[src/rtl/condicionador_botoes_pkg.sv]
// Shared definitions for the push-button conditioner: FSM encoding and debounce helpers.
// Also used by builds that define COND_BOTOES_REJEITA_MULTI_EN (multi-button rejection).
package condicionador_botoes_pkg;

  localparam int NUM_BOTOES = 4;

  typedef enum logic [1:0] {
    OCIOSO       = 2'd0,
    FILTRA_PRESS = 2'd1,
    PRESSIONADO  = 2'd2,
    FILTRA_SOLTA = 2'd3
  } estado_t;

  // Number of clock cycles a pattern must stay stable before it is accepted.
  function automatic int deb_ciclos(input int clock_freq, input int debounce_ms);
    return clock_freq / 1000 * debounce_ms;
  endfunction

  // True when more than one button is set (v & (v-1) clears the lowest set bit).
  function automatic logic multi_bit(input logic [NUM_BOTOES-1:0] v);
    logic [NUM_BOTOES-1:0] um;
    um = {{(NUM_BOTOES-1){1'b0}}, 1'b1};
    return (v & (v - um)) != '0;
  endfunction

endpackage

[src/rtl/condicionador_botoes_sincronizador.sv]
// Per-bit two flip-flop synchroniser for asynchronous inputs.
module sincronizador_2ff #(
  parameter int WIDTH = 4
) (
  input  logic             clock,
  input  logic             reset,
  input  logic [WIDTH-1:0] d_i,
  output logic [WIDTH-1:0] q_o
);

  logic [WIDTH-1:0] meta_q;
  logic [WIDTH-1:0] sync_q;

  always_ff @(posedge clock or posedge reset) begin
    if (reset) begin
      meta_q <= '0;
      sync_q <= '0;
    end else begin
      meta_q <= d_i;
      sync_q <= meta_q;
    end
  end

  assign q_o = sync_q;

endmodule

[src/rtl/condicionador_botoes.sv]
// Push-button conditioner: synchroniser, debounce FSM, held pattern and press/release pulses.
// Optional COND_BOTOES_REJEITA_MULTI_EN: reject multi-button patterns with an erro_multi pulse.
module condicionador_botoes
  import condicionador_botoes_pkg::*;
#(
  parameter int CLOCK_FREQ  = 50_000_000,
  parameter int DEBOUNCE_MS = 10
) (
  input  logic       clock,
  input  logic       reset,
  input  logic [3:0] botoes_raw,
  input  logic       habilita,
  output logic [3:0] botoes,
  output logic       jogada_feita,
  output logic       soltou,
  output logic       erro_multi,
  output logic [1:0] db_estado
);

  localparam int DEB_CICLOS = deb_ciclos(CLOCK_FREQ, DEBOUNCE_MS);
  localparam int CNT_W      = $clog2(DEB_CICLOS);
  localparam logic [CNT_W-1:0] CNT_MAX = CNT_W'(DEB_CICLOS - 1);

  logic [3:0]       sync;
  estado_t          state_q, state_d;
  logic [3:0]       cand_q, cand_d;
  logic [CNT_W-1:0] cnt_q, cnt_d;
  logic [3:0]       botoes_q, botoes_d;
  logic             jog_q, jog_d;
  logic             sol_q, sol_d;
`ifdef COND_BOTOES_REJEITA_MULTI_EN
  logic             err_q, err_d;
  logic             multi_prev_q;
`endif

  sincronizador_2ff #(
    .WIDTH(4)
  ) u_sync (
    .clock (clock),
    .reset (reset),
    .d_i   (botoes_raw),
    .q_o   (sync)
  );

  always_ff @(posedge clock or posedge reset) begin
    if (reset) begin
      state_q  <= OCIOSO;
      cand_q   <= '0;
      cnt_q    <= '0;
      botoes_q <= '0;
      jog_q    <= 1'b0;
      sol_q    <= 1'b0;
    end else begin
      state_q  <= state_d;
      cand_q   <= cand_d;
      cnt_q    <= cnt_d;
      botoes_q <= botoes_d;
      jog_q    <= jog_d;
      sol_q    <= sol_d;
    end
  end

`ifdef COND_BOTOES_REJEITA_MULTI_EN
  // multi_prev_q lets OCIOSO flag a multi-button attempt only on its first cycle.
  always_ff @(posedge clock or posedge reset) begin
    if (reset) begin
      err_q        <= 1'b0;
      multi_prev_q <= 1'b0;
    end else begin
      err_q        <= err_d;
      multi_prev_q <= multi_bit(sync);
    end
  end
`endif

  always_comb begin
    state_d  = state_q;
    cand_d   = cand_q;
    cnt_d    = cnt_q;
    botoes_d = botoes_q;
    jog_d    = 1'b0;
    sol_d    = 1'b0;
`ifdef COND_BOTOES_REJEITA_MULTI_EN
    err_d    = 1'b0;
`endif
    case (state_q)
      OCIOSO: begin
`ifdef COND_BOTOES_REJEITA_MULTI_EN
        if (multi_bit(sync)) begin
          err_d = !multi_prev_q;
        end else if (sync != '0 && habilita) begin
          cand_d  = sync;
          cnt_d   = '0;
          state_d = FILTRA_PRESS;
        end
`else
        if (sync != '0 && habilita) begin
          cand_d  = sync;
          cnt_d   = '0;
          state_d = FILTRA_PRESS;
        end
`endif
      end
      FILTRA_PRESS: begin
        if (sync == '0 || !habilita) begin
          state_d = OCIOSO;
          cnt_d   = '0;
`ifdef COND_BOTOES_REJEITA_MULTI_EN
        end else if (multi_bit(sync)) begin
          state_d = OCIOSO;
          cnt_d   = '0;
          err_d   = 1'b1;
`endif
        end else if (sync != cand_q) begin
          cand_d = sync;
          cnt_d  = '0;
        end else if (cnt_q == CNT_MAX) begin
          state_d  = PRESSIONADO;
          cnt_d    = '0;
          botoes_d = cand_q;
          jog_d    = 1'b1;
        end else begin
          cnt_d = cnt_q + 1'b1;
        end
      end
      PRESSIONADO: begin
        // Pattern changes while held are ignored; only a full release counts.
        if (sync == '0) begin
          state_d = FILTRA_SOLTA;
          cnt_d   = '0;
        end
      end
      FILTRA_SOLTA: begin
        if (sync != '0) begin
          state_d = PRESSIONADO;
          cnt_d   = '0;
        end else if (cnt_q == CNT_MAX) begin
          state_d  = OCIOSO;
          cnt_d    = '0;
          botoes_d = '0;
          sol_d    = 1'b1;
        end else begin
          cnt_d = cnt_q + 1'b1;
        end
      end
      default: begin
        state_d = OCIOSO;
        cnt_d   = '0;
      end
    endcase
  end

  assign botoes       = botoes_q;
  assign jogada_feita = jog_q;
  assign soltou       = sol_q;
  assign db_estado    = state_q;
`ifdef COND_BOTOES_REJEITA_MULTI_EN
  assign erro_multi   = err_q;
`else
  assign erro_multi   = 1'b0;
`endif

endmodule
[config.mk]
export PLATFORM = ihp-sg13g2
export DESIGN_NAME = condicionador_botoes
export DESIGN_NICKNAME = d
export VERILOG_FILES = /design/src/rtl/condicionador_botoes_pkg.sv /design/src/rtl/condicionador_botoes_sincronizador.sv /design/src/rtl/condicionador_botoes.sv
export SDC_FILE = /design/constraint.sdc
export NUM_CORES = 1
export LEC_CHECK = 0
export BUFFER_PORTS_ARGS = -buffer_cell sg13g2_buf_4
export CAP_MARGIN = 15
export CORE_MARGIN = 18
export CORE_UTILIZATION = 35
export DETAILED_ROUTE_END_ITERATION = 10
export HOLD_SLACK_MARGIN = 0.1
export PLACE_DENSITY = 0.54
export SYNTH_ARGS = -nofsm -noshare
export SYNTH_HDL_FRONTEND = slang
export SYNTH_HIERARCHICAL = 1
export SYNTH_SLANG_ARGS = --single-unit
[constraint.sdc]
create_clock -name clock -period 1.7 [get_ports clock]
set_input_delay 0.085 -clock clock [delete_from_list [all_inputs] [get_ports clock]]
set_output_delay 0.085 -clock clock [all_outputs]
set_load 0.01 [all_outputs]
---- Yosys cells after proc, flatten, opt, wreduce, memory -nomap -nowiden ----
Cells that the tools add are included.
storage, ports and cells
  bits in registers ....................... 39
  input port bits ......................... 7
  output and inout bits ................... 9
  word-level logic and storage cells ...... 68
operators by class
  $add $sub $neg .......................... 1
  equality and inequality tests ........... 16
  mux-type cells .......................... 31
  reduce and logical (&&, ||, !) cells .... 12
operators by type and width
  cell                     count
  $mux W19                 6
  $pmux W19 S4             1
  $mux W4                  8
  $add A19 B1 Y19 const B  1
  $eq A19 B19 Y1 const B   1
  $ne A2 B2 Y1 const B     8
  $pmux W4 S2              2
  $mux W2                  7
  $ne A3 B3 Y1 const B     3
  $pmux W2 S4              1
  $mux W1                  6
  $reduce_and A6 Y1        1
  $reduce_and A5 Y1        1
  $eq A2 B2 Y1 const B     2
  $logic_not A4 Y1         1
  $ne A4 B4 Y1             1
  $reduce_and A4 Y1        1
  $reduce_bool A2 Y1       2
  $reduce_bool A4 Y1       1
  $eq A2 B1 Y1 const B     1
  $logic_not A2 Y1         1
  $reduce_and A2 Y1        1
  $logic_and A1 B1 Y1      1
  $logic_not A1 Y1         1
  $logic_or A1 B1 Y1       1

---- Depth between registers and ports, before layout ----
Gate-level depths: netlist (run 1).
  word-level depth ........................ 5
  depth in mapped cells ................... 7
  depth with buffers taken out ............ 6

---- Hierarchy ----
The synthesis (run 1) kept the hierarchy.
modules (own cells, without submodules)
  module                times used  cells an instance  area each (um^2)  sequential area each (um^2)
  condicionador_botoes  1           167                2,859.4           1,518.7
  sincronizador_2ff     1           9                  399.2             391.9

---- Least setup slack after synthesis (run 1) ----
OpenSTA, ideal clock, no wires.
  path kind ............................... flip-flop to flip-flop
  start ................................... reg cnt_q[1]
  end ..................................... reg cnt_q[18]
  setup time .............................. 0.126 ns
  arrival time ............................ 1.109 ns
  required time ........................... 1.574 ns
  slack ................................... 0.465 ns
  stages on the path, launching flop included .. 8
  path buffers ............................ 1
  period minus slack after synthesis ...... 1.235 ns
  path through ............................ dfrbpq_1 -> and4_1 -> buf_4 -> nand4_1 -> nor2_2 -> nand4_1 -> or3_1 -> a21oi_1
between the ends
  word-level cells in the longest chain between the ends .. 5
  elaborated cells on any way between the ends .. 7
  those cells by class .................... 1 x add/sub; 1 x eq/ne; 5 x mux
ends and longest elaborated chain
  item                                                      line                                                      RTL
  from (decl)                                               condicionador_botoes.sv:27                                logic [CNT_W-1:0] cnt_q, cnt_d;
  from (signal assigned)                                    condicionador_botoes.sv:56                                cnt_q <= cnt_d;
  $add A19 B1 Y19 / $eq A19 B19 Y1 (equally long branches)  -
  $mux W19 (*)                                              condicionador_botoes.sv:117, condicionador_botoes.sv:137
  $mux W19                                                  condicionador_botoes.sv:114                               end else if (sync != cand_q) begin
  $mux W19                                                  condicionador_botoes.sv:105                               if (sync == '0 || !habilita) begin
  $pmux W19 S4 (*)                                          condicionador_botoes.sv:86                                case (state_q)
Mark *: on every way between the ends. The rest lies on a longest branch, timed or not.
A chain may end at the register's enable or synchronous reset.

---- Worst setup path in the final report (run 1) ----
  start ................................... reg cand_q[0]
  end ..................................... reg cnt_q[2]
between the ends
  word-level cells in the longest chain between the ends .. 4
ends and longest elaborated chain
  item                    line                         RTL
  from (decl)             condicionador_botoes.sv:26   logic [3:0] cand_q, cand_d;
  from (signal assigned)  condicionador_botoes.sv:55   cand_q <= cand_d;
  $ne A4 B4 Y1            condicionador_botoes.sv:114
  $mux W19                condicionador_botoes.sv:114
  $mux W19                condicionador_botoes.sv:105
  $pmux W19 S4            condicionador_botoes.sv:86
Every way passes these cells.

==> results of run 1 <==
## cell families after synthesis
kind of cell | share of synthesized area, %
AOI/OAI and AO/OA | 6.23
xor gates and xnor gates | 7.13
buffers and inverters | 3.62
DFF | 58.6
muxes | 2.78
other | 0.223
and+or+nand+nor | 21.4
## Yosys cell counts, types with 2 or more instances
cell type  instances  area share, %
nor2b_1            4            1.1
nand4_1           10            3.3
buf_4              2           0.89
inv_1             12            2.0
nand2_1           18            4.0
nand3_1            7            1.9
xor2_1             5            2.2
nor2_1            15            3.3
nor3_1             3           0.84
nor4_1             6            2.0
o21ai_1           13            3.6
xnor2_1           11            4.9
a22oi_1            2           0.67
mux2_1             5            2.8
dfrbpq_1          39             59
a21oi_1            4            1.1
and2_1             4            1.1
nand2_2            3            1.0
## per-layer routing
| layer | vias up | share of wire [%] |
|---|---|---|
| Metal5 | - | 0.14 |
| Metal2 | 604 | 55 |
| Metal4 | 2 | 1.4 |
| Metal1 | 691 | - |
| Metal3 | 24 | 44 |
## stage by stage
stage | hold WS [ns] | instance area, um2 | util [%]
after floorplan | 0.117 | 3260 | -
after global placement | 0.177 | 3470 | 38.2
after detailed placement | 0.177 | 3470 | 38.2
after CTS | 0.126 | 3670 | 40.5
after global routing | 0.117 | 3670 | 40.5
final | 0.132 | 3670 | 40.5
## where the power goes
part / total, W / internal (W) / switching (W)
sequential: 0.00125 / 0.00124 / 0.00000675
combinational: 0.0000446 / 0.0000193 / 0.0000253
clock: 0.000407 / 0.000196 / 0.000211
## layout make-up
class / instances / area share [%]
Clock inverter: 1 / 0.148
Timing Repair Buffer: 25 / 8.75
Sequential cell: 39 / 52.1
Clock buffer: 9 / 3.56
Multi-Input combinational cell: 119 / 33.3
Inverter: 13 / 1.98
Tie cell: 1 / 0.198
## cell usage in the layout (no fill, tap or decap), types with 2 or more instances in the layout
cell / instances
a21oi_1: 4
a22oi_1: 2
and2_1: 4
buf_1: 6
buf_4: 23
dfrbpq_1: 39
dlygate4sd3_1: 4
inv_1: 13
mux2_1: 5
nand2_1: 18
nand2_2: 3
nand3_1: 7
nand4_1: 10
nor2_1: 15
nor2b_1: 4
nor3_1: 3
nor4_1: 6
o21ai_1: 13
xnor2_1: 11
xor2_1: 5
## worst reg2reg max path, stage by stage, from the launching register on
cell	delay [ns]
dfrbpq_1	0.21
xnor2_1	0.11
nand4_1	0.18
o21ai_1	0.40
buf_1	0.23
a21oi_1	0.11
o21ai_1	0.09
## registers in the layout, indices dropped and copies added (netlist names)
| name | cells |
|---|---|
| botoes | 4 |
| u_sync/meta_q | 4 |
| cand_q | 4 |
| u_sync/q_o | 4 |
| cnt_q | 19 |
| db_estado | 2 |
| jogada_feita | 1 |
| soltou | 1 |
## path summary, 6_finish.rpt
check / from / to / cells after the start
setup / recovery: cand_q[0] / cnt_q[2] / 6
hold / removal: reset / u_sync/meta_q[2] / 2
setup reg to reg: cand_q[0] / cnt_q[2] / 6
hold reg to reg: u_sync/meta_q[0] / u_sync/q_o[0] / 0
max in group asynchronous: reset / cnt_q[17] / 4
min in group clock: habilita / db_estado[0] / 4
## repair_timing
item | CTS | global route
hold buffers | 4 | 0
resized for setup | 0 | 0
setup endpoints to repair | 0 | 0
hold endpoints to repair | 4 | 0
==> summary.md, run 1 <==
| Metric | Value |
|---|---|
| Run status | completed |
| Largest net degree at the start of global routing | 9 |
| DP Wirelength | 3.63 mm |
| Pins over their fanout limit | 0 |
| First-pass GRT wire length | 8.05 mm |
| Final setup fails | 0 |
| WL/cell | 24.1 um |
| Via density | 6.38 |
| Register area share after synthesis | 58.6% |
| Setup crit start kind | flip-flop |
| Metal3 WL post-DR | 2.18 mm |
| Setup TNS | 0 ns |
| Critical path capture point type | flip-flop |
| Hold Path Class | in2async |
| Skew-Pair Late Insertion Delay | 0.23 ns |
| Synth warn | 4 |
| Clock-pin transition on the worst setup and hold timing paths | 0.05 ns |
| Post-Syn Nets | 183 |
| GPL Wtd Cong | 0.479 |
| Syn Inst Count | 176 |
| Max Clk Rate | 683 MHz |
| Crit-path cells | xnor2_1 -> nand4_1 -> o21ai_1 -> buf_1 -> a21oi_1 -> o21ai_1 |
| Final period util | ~86% |
| Chip Width | roughly 130 um |
| Port Buf Inserts | 14 |
| Num CTS Buffers | 9 |
| Register area | between 1500 and 2000 um2 |
| DP Cell Count | approximately 190 |
| Gr usage total | 4.26% |
| Post-CTS Setup Repair Bufs | 0 |
| Post-Syn Area | ~3300 um2 |
| Via Count | 1321 |
| Routed Antenna Nets | 0 |
| Synth Area per Inst | roughly 19 um2 |
| H-Tree Depth | 3 |
| Most frequent CP cell | o21ai_1 |
| Final WS setup | 0.237 ns |
| Pre-CTS setup slack | 0.244 ns |
| Share of layout cells above drive strength 1 | 14.5% |
| P&R area growth vs syn | 12.6% |
| Area of the core | 9070 um2 |
| Longest Clk Path Bufs | 2 |
| Top_reg_cell synth | dfrbpq_1 |
| Max-cap violations | 0 |
| Skew final | slightly below 0.007 ns |
| Lkg Pwr | 352 nW |
| Hold Violations, Final | 0 |
| GRT busiest layer | Metal2 |
| Delay of the slowest critical-path stage | 0.40 ns |
| Metal2 Use GR | a little under an eighth |
| Die area | 17600 um2 |
| Row cnt | 25 |
| Root buffer cell | buf_4 |
| Yosys cell types | 31 |
| Initial DRC Count | 69 |
| ANT cells | 0 |
| Final number of max-transition violations | 0 |
| Least-Margin Pin Slew | 0.423 ns |
| Final worst path period need | 1.46 ns |
| I/O pins | 16 |
| Footprint of the multi-input gates | 1220 um2 |
| Slew Limit Headroom | 83.1% |
| Worst path required time | 1.80 ns |
| WL Metal4 | 72 um |
| Critical path's top delay family | compound AO/OA/AOI/OAI gates |
| Pre-antenna DRT Iters | 4 |
| Drt drc | 0 |
| Filler instances | between 500 and 600 |
| Taps Inserted | 0 |
| Yosys reg bits | 39 |
| Pwr dens | about 460 nW/um2 |
| TritonCTS clock tree | done |
| Vias in the first global route | between 1000 and 1500 |
| Critical path's slowest cell | o21ai_1 |
| Non-filler cells, final | about 210 |
| Clk sinks | 39 |
| PnR Total Power | 0.00170 W |
| Reg2reg setup slack | 0.24 ns |
| Initial Util | approximately 36% |
| Max rail drop VDD | 2180 uV |
| Metal3 Use GR | 6.24% |
| Initial antenna violation count | 0 |
| RSZ-0062 raised after global routing | false |
| Crit path DAT | roughly 1.6 ns |
| Fin nets | 215 |
| Crit Path Class | reg2reg |
| WL Metal2 | 2.72 mm |
| Critical path buffers and inverters | 1 |
| Die height | approximately 130 um |
| Critical Path Fanout Max | 8 |
| Post-Route WL | 4.98 mm |
| Grt ovf | 0 |
| Metal4 GRT Util | 0% |
Power figures use the tool's default switching activity.
==> run 2: changes to the inputs <==
--- a/config.mk
+++ b/config.mk
@@ -8,10 +8,11 @@
 export BUFFER_PORTS_ARGS = -buffer_cell sg13g2_buf_4
 export CAP_MARGIN = 15
 export CORE_MARGIN = 18
-export CORE_UTILIZATION = 35
+export CORE_UTILIZATION = 44
+export CTS_BUF_LIST = sg13g2_buf_8
 export DETAILED_ROUTE_END_ITERATION = 10
 export HOLD_SLACK_MARGIN = 0.1
-export PLACE_DENSITY = 0.54
+export PLACE_DENSITY = 0.65
 export SYNTH_ARGS = -nofsm -noshare
 export SYNTH_HDL_FRONTEND = slang
 export SYNTH_HIERARCHICAL = 1
==> constraint.sdc (replaced) <==
create_clock -name clock -period 1.5 [get_ports clock]
set_input_delay 0.075 -clock clock [delete_from_list [all_inputs] [get_ports clock]]
set_output_delay 0.075 -clock clock [all_outputs]
set_load 0.01 [all_outputs]
==> summary.md, run 2 (synthesis results as in run 1) <==
| Metric | Value |
|---|---|
| Run status | completed (unchanged) |
| Final period util | 93.3% (was 86.1%) |
| Number of flip-flops in the largest register | 19 (unchanged) |
| Final worst path period need | 1.40 ns (was 1.46 ns) |
| TritonCTS clock tree | done (unchanged) |
| Max rail drop VDD | 3120 uV (was 2180 uV) |
| Longest Clk Path Bufs | 2 (unchanged) |
| Initial Util | 45.9% (was 35.9%) |
| Crit path DAT | 1.44 ns (was 1.56 ns) |
| Num CTS Buffers | 9 (unchanged) |
| GPL Wtd Cong | 0.447 (was 0.479) |
| First-pass GRT wire length | 8.14 mm (was 8.05 mm) |
| Crit Path Class | reg2reg (unchanged) |
| Routed Antenna Nets | 0 (unchanged) |
| Largest net degree at the start of global routing | 9 (unchanged) |
| ANT cells | 0 (unchanged) |
| Pins over their fanout limit | 0 (unchanged) |
| Lkg Pwr | 229 nW (was 352 nW) |
| I/O pins | 16 (unchanged) |
| Slew Limit Headroom | 87.8% (was 83.1%) |
| Clock-pin transition on the worst setup and hold timing paths | 0.03 ns (was 0.05 ns) |
| Skew final | 0.00174 ns (was 0.00674 ns) |
| Setup TNS | 0 ns (unchanged) |
| Top reg by flops | cnt_q (unchanged) |
| H-Tree Depth | 3 (unchanged) |
| Metal3 WL post-DR | 1.90 mm (was 2.18 mm) |
| Final setup fails | 0 (unchanged) |
| Critical Path Fanout Max | 7 (was 8) |
| Non-filler cells, final | 211 (was 207) |
| Max Clk Rate | 715 MHz (was 683 MHz) |
| Via Count | 1345 (was 1321) |
| Worst path required time | 1.54 ns (was 1.80 ns) |
| Chip Width | 122 um (was 132 um) |
| Root buffer cell | buf_8 (was buf_4) |
| DP Cell Count | 196 (was 193) |
| Initial antenna violation count | 0 (unchanged) |
| Pre-antenna DRT Iters | 4 (unchanged) |
| Final number of max-transition violations | 0 (unchanged) |
| Setup crit start kind | flip-flop (unchanged) |
| Drt drc | 0 (unchanged) |
| WL/cell | 23.3 um (was 24.1 um) |
| Pwr dens | 573 nW/um2 (was 463 nW/um2) |
| WL Metal4 | 187 um (was 72 um) |
| DP Wirelength | 3.72 mm (was 3.63 mm) |
| Gr usage total | 5.08% (was 4.26%) |
| Die area | 14900 um2 (was 17600 um2) |
| Area of the core | 7110 um2 (was 9070 um2) |
| Hold Violations, Final | 0 (unchanged) |
| Least-Margin Pin Slew | 0.305 ns (was 0.423 ns) |
| Critical path capture point type | flip-flop (unchanged) |
| Most frequent cells in the layout | 39 x dfrbpq_1, 18 x nand2_1, 15 x nor2_1 (was 39 x dfrbpq_1, 23 x buf_4, 18 x nand2_1) |
| Port Buf Inserts | 14 (unchanged) |
| Commonest non-fill, non-tap cell in the layout | dfrbpq_1 (unchanged) |
| Max Used Layer | Metal4 (was Metal5) |
| Row cnt | 22 (was 25) |
| Initial DRC Count | 65 (was 69) |
| Taps Inserted | 0 (unchanged) |
| Grt ovf | 0 (unchanged) |
| Skew-Pair Late Insertion Delay | 0.17 ns (was 0.23 ns) |
| WL Metal2 | 2.82 mm (was 2.72 mm) |
| Clk sinks | 39 (unchanged) |
| Vias in the first global route | 1363 (was 1342) |
| Die height | 122 um (was 132 um) |
| Share of layout cells above drive strength 1 | 14.7% (was 14.5%) |
| Via density | 6.37 (was 6.38) |
| Hold Path Class | in2async (unchanged) |
| Max-cap violations | 0 (unchanged) |
| P&R area growth vs syn | 16.1% (was 12.6%) |
| Post-Route WL | 4.91 mm (was 4.98 mm) |
| Fin nets | 219 (was 215) |
-- run 2: metrics by stage --
step                      cell area, um2  setup slack [ns]  hold WS [ns]  util [%]  power [W]
after floorplan                     3260             0.265         0.107         -    0.00146
after global placement              3490             0.131         0.167      49.1    0.00147
after detailed placement            3490            0.0954         0.167      49.1    0.00148
after CTS                           3770            0.0759         0.170      53.1    0.00218
after global routing                3780          -0.00259         0.170      53.2    0.00223
final                               3780             0.101         0.175      53.2    0.00217
-- run 2: path summary, 6_finish.rpt --
| check | from | cells past startpoint | to | slack (ns) |
|---|---|---|---|---|
| max | cnt_q[0] | 6 | cnt_q[18] | 0.10 |
| min | reset | 2 | u_sync/q_o[3] | 0.17 |
| max reg2reg | cnt_q[0] | 6 | cnt_q[18] | 0.10 |
| min reg2reg | u_sync/meta_q[0] | 0 | u_sync/q_o[0] | 0.19 |
| max in group asynchronous | reset | 3 | soltou | 1.00 |
| min in group clock | u_sync/meta_q[0] | 0 | u_sync/q_o[0] | 0.19 |
-- run 2: routing by layer --
metal   track usage [%]  vias to the layer above
Metal1                -                      703
Metal2             13.9                      599
Metal3             7.21                       43
Metal4                0                        0
Metal5                0                        -
-- run 2: timing repair --
item	in CTS	in global routing
setup buffers	0	1
endpoints found under the setup margin	0	3
hold endpoints to repair	4	0
resized for setup	0	1
hold buffers	4	0
-- run 2: worst max-delay path: stages (launching register included) --
cell and delay [ns]:
dfrbpq_1 0.24, and4_1 0.24, nand4_1 0.17, nor2_2 0.13, nand4_1 0.23, or3_1 0.18
a21oi_1 0.07
-- run 2: area by class of cell --
type,count,area (um2)
fillers,387,3320
flip-flops and latches,39,1910
multi-input cells,119,1220
repair buffers,29,352
clock buffers,9,212
inverters,13,72.6
tie cells,1,7.26
clock inverters,1,5.44
-- run 2: where the power goes --
part / internal [W] / switching [W] / total, W
Clock: 0.000441 / 0.000254 / 0.000695
Combinational: 0.0000226 / 0.0000287 / 0.0000513
Sequential: 0.00141 / 0.00000765 / 0.00142
==> run 3: changes to the inputs <==
--- a/config.mk
+++ b/config.mk
@@ -9,7 +9,7 @@
 export CAP_MARGIN = 15
 export CORE_MARGIN = 18
 export CORE_UTILIZATION = 44
-export CTS_BUF_LIST = sg13g2_buf_8
+export CTS_BUF_LIST = sg13g2_buf_4 sg13g2_buf_8 sg13g2_buf_16
 export DETAILED_ROUTE_END_ITERATION = 10
 export HOLD_SLACK_MARGIN = 0.1
 export PLACE_DENSITY = 0.65
==> summary.md, run 3 (synthesis results as in run 1) <==
| Metric | Value |
|---|---|
| Commonest non-fill, non-tap cell in the layout | dfrbpq_1 (unchanged) |
| Root buffer cell | buf_4 (was buf_8) |
| Pins over their fanout limit | 0 (unchanged) |
| Run status | completed (unchanged) |
| Crit-path cells | and4_1 -> nand4_1 -> nor2_2 -> nand4_1 -> or3_1 -> a21oi_1 (unchanged) |
| Share of layout cells above drive strength 1 | 14.6% (was 14.7%) |
| Pwr dens | 513 nW/um2 (was 573 nW/um2) |
| Max Clk Rate | 713 MHz (was 715 MHz) |
| GPL Wtd Cong | 0.447 (unchanged) |
| Final instance area | 3720 um2 (was 3780 um2) |
| Setup crit start kind | flip-flop (unchanged) |
| P&R area growth vs syn | 14.1% (was 16.1%) |
| Lkg Pwr | 229 nW (about the same) |
| Least-Margin Pin Slew | 0.300 ns (was 0.305 ns) |
| Crit Path Class | reg2reg (unchanged) |
| Skew-Pair Late Insertion Delay | 0.23 ns (was 0.17 ns) |
| Final period util | 93.5% (was 93.3%) |
| Grt ovf | 0 (unchanged) |
| WL/cell | 23.5 um (was 23.3 um) |
| Drt drc | 0 (unchanged) |
| I/O pins | 16 (unchanged) |
| Routed Antenna Nets | 0 (unchanged) |
| Initial Util | 45.9% (unchanged) |
| Longest Clk Path Bufs | 2 (unchanged) |
| Fin nets | 220 (was 219) |
| Post-Route WL | 4.98 mm (was 4.91 mm) |
| Most frequent cells in the layout | 39 x dfrbpq_1, 23 x buf_4, 18 x nand2_1 (was 39 x dfrbpq_1, 18 x nand2_1, 15 x nor2_1) |
| Initial antenna violation count | 0 (unchanged) |
| TritonCTS clock tree | done (unchanged) |
| Filler instances | 398 (was 387) |
| Initial DRC Count | 84 (was 65) |
| Fin Hold WS | 0.187 ns (was 0.175 ns) |
| Via density | 6.34 (was 6.37) |
| Pre-antenna DRT Iters | 4 (unchanged) |
| ANT cells | 0 (unchanged) |
| Dpl cell area | 3490 um2 (unchanged) |
| Setup TNS | 0 ns (unchanged) |
| Clk sinks | 39 (unchanged) |
| H-Tree Depth | 3 (unchanged) |
| Die area | 14900 um2 (unchanged) |
| First-pass GRT wire length | 8.09 mm (was 8.14 mm) |
| Critical Path Fanout Max | 7 (unchanged) |
| Via Count | 1345 (unchanged) |
| Delay of the slowest critical-path stage | 0.25 ns (was 0.24 ns) |
| Port Buf Inserts | 14 (unchanged) |
| Max rail drop VDD | 2680 uV (was 3120 uV) |
| Critical path capture point type | flip-flop (unchanged) |
| Area of the core | 7110 um2 (unchanged) |
| Row cnt | 22 (unchanged) |
| Max-cap violations | 0 (unchanged) |
| DP Wirelength | 3.72 mm (unchanged) |
| Number of flip-flops in the largest register | 19 (unchanged) |
| DP Cell Count | 196 (unchanged) |
| Most frequent CP cell | nand4_1 (unchanged) |
| Worst path required time | 1.60 ns (was 1.54 ns) |
| Crit path DAT | 1.50 ns (was 1.44 ns) |
| Final worst path period need | 1.40 ns (about the same) |
| Non-filler cells, final | 212 (was 211) |
| Hold Violations, Final | 0 (unchanged) |
| Hold Path Class | in2reg (was in2async) |
| Die height | 122 um (unchanged) |
| Top reg by flops | cnt_q (unchanged) |
| Vias in the first global route | 1371 (was 1363) |
| Taps Inserted | 0 (unchanged) |
| Chip Width | 122 um (unchanged) |
| PnR Total Power | 0.00191 W (was 0.00217 W) |
| Critical path's slowest cell | dfrbpq_1 (unchanged) |
| Largest net degree at the start of global routing | 9 (unchanged) |
| Skew final | 0.00518 ns (was 0.00174 ns) |
| Final number of max-transition violations | 0 (unchanged) |
| Slew Limit Headroom | 88.0% (was 87.8%) |
| Clock-pin transition on the worst setup and hold timing paths | 0.04 ns (was 0.03 ns) |
| Final setup fails | 0 (unchanged) |
| Num CTS Buffers | 9 (unchanged) |
| Gr usage total | 5.06% (was 5.08%) |
==> run 3: cell types whose count changed in the layout (fill, tap and decap cells not counted) <==
cell and delta:
dlygate4sd3_1 +1, buf_8 -9, buf_4 +9
==> run 3: critical path, delay by kind of cell, from the launching register on <==
family             cells  cell delay (ns)
AOI/OAI and AO/OA      1             0.07
and+or+nand+nor        5             0.96
DFF                    1             0.25
==> run 3: path summary, 6_finish.rpt <==
path / cells after the start / slack, ns / startpoint / endpoint
min in group asynchronous: 3 / 0.50 / reset / u_sync/q_o[3]
hold / removal: 4 / 0.19 / habilita / db_estado[0]
max in group asynchronous: 4 / 0.68 / reset / soltou
setup reg to reg: 6 / 0.1 / cnt_q[0] / cnt_q[18]
hold reg to reg: 0 / 0.19 / u_sync/meta_q[3] / u_sync/q_o[3]
setup / recovery: 6 / 0.1 / cnt_q[0] / cnt_q[18]
==> run 3: metal layers <==
metal | part of all wire (%) | GRT usage, % | up-vias | wire length [um]
Metal5 | 0 | 0 | - | 0
Metal4 | 4.9 | 0.0960 | 0 | 244
Metal3 | 39 | 7.21 | 51 | 1960
Metal2 | 56 | 13.7 | 591 | 2780
Metal1 | - | - | 703 | -
==> run 3: report_power, final <==
group          switching, W  total [W]  internal (W)
logic             0.0000291  0.0000531     0.0000240
clock network      0.000219   0.000440      0.000221
registers        0.00000767    0.00142       0.00141
==> run 3: cell type report <==
cell class | count | area (um2) | share of cell area [%]
clock buffer | 9 | 131 | 3.51
timing repair buffer | 30 | 368 | 9.91
inverter | 13 | 72.6 | 1.95
sequential | 39 | 1910 | 51.4
clock inverter | 1 | 5.44 | 0.146
tie | 1 | 7.26 | 0.195
multi-input combinational | 119 | 1220 | 32.9
==> run 3: timing repair <==
action | in CTS | in global routing
hold buffers | 4 | 1
setup buffers | 0 | 1
resized for setup | 0 | 1
hold endpoints to repair | 4 | 1
setup endpoints to repair | 0 | 3
==> run 3: metrics by stage <==
stage	setup slack, ns	util (%)
floorplan	0.265	-
global placement	0.131	49.1
detailed placement	0.0954	49.1
CTS	0.0705	52.0
global route	-0.000668	52.3
finish	0.0970	52.3
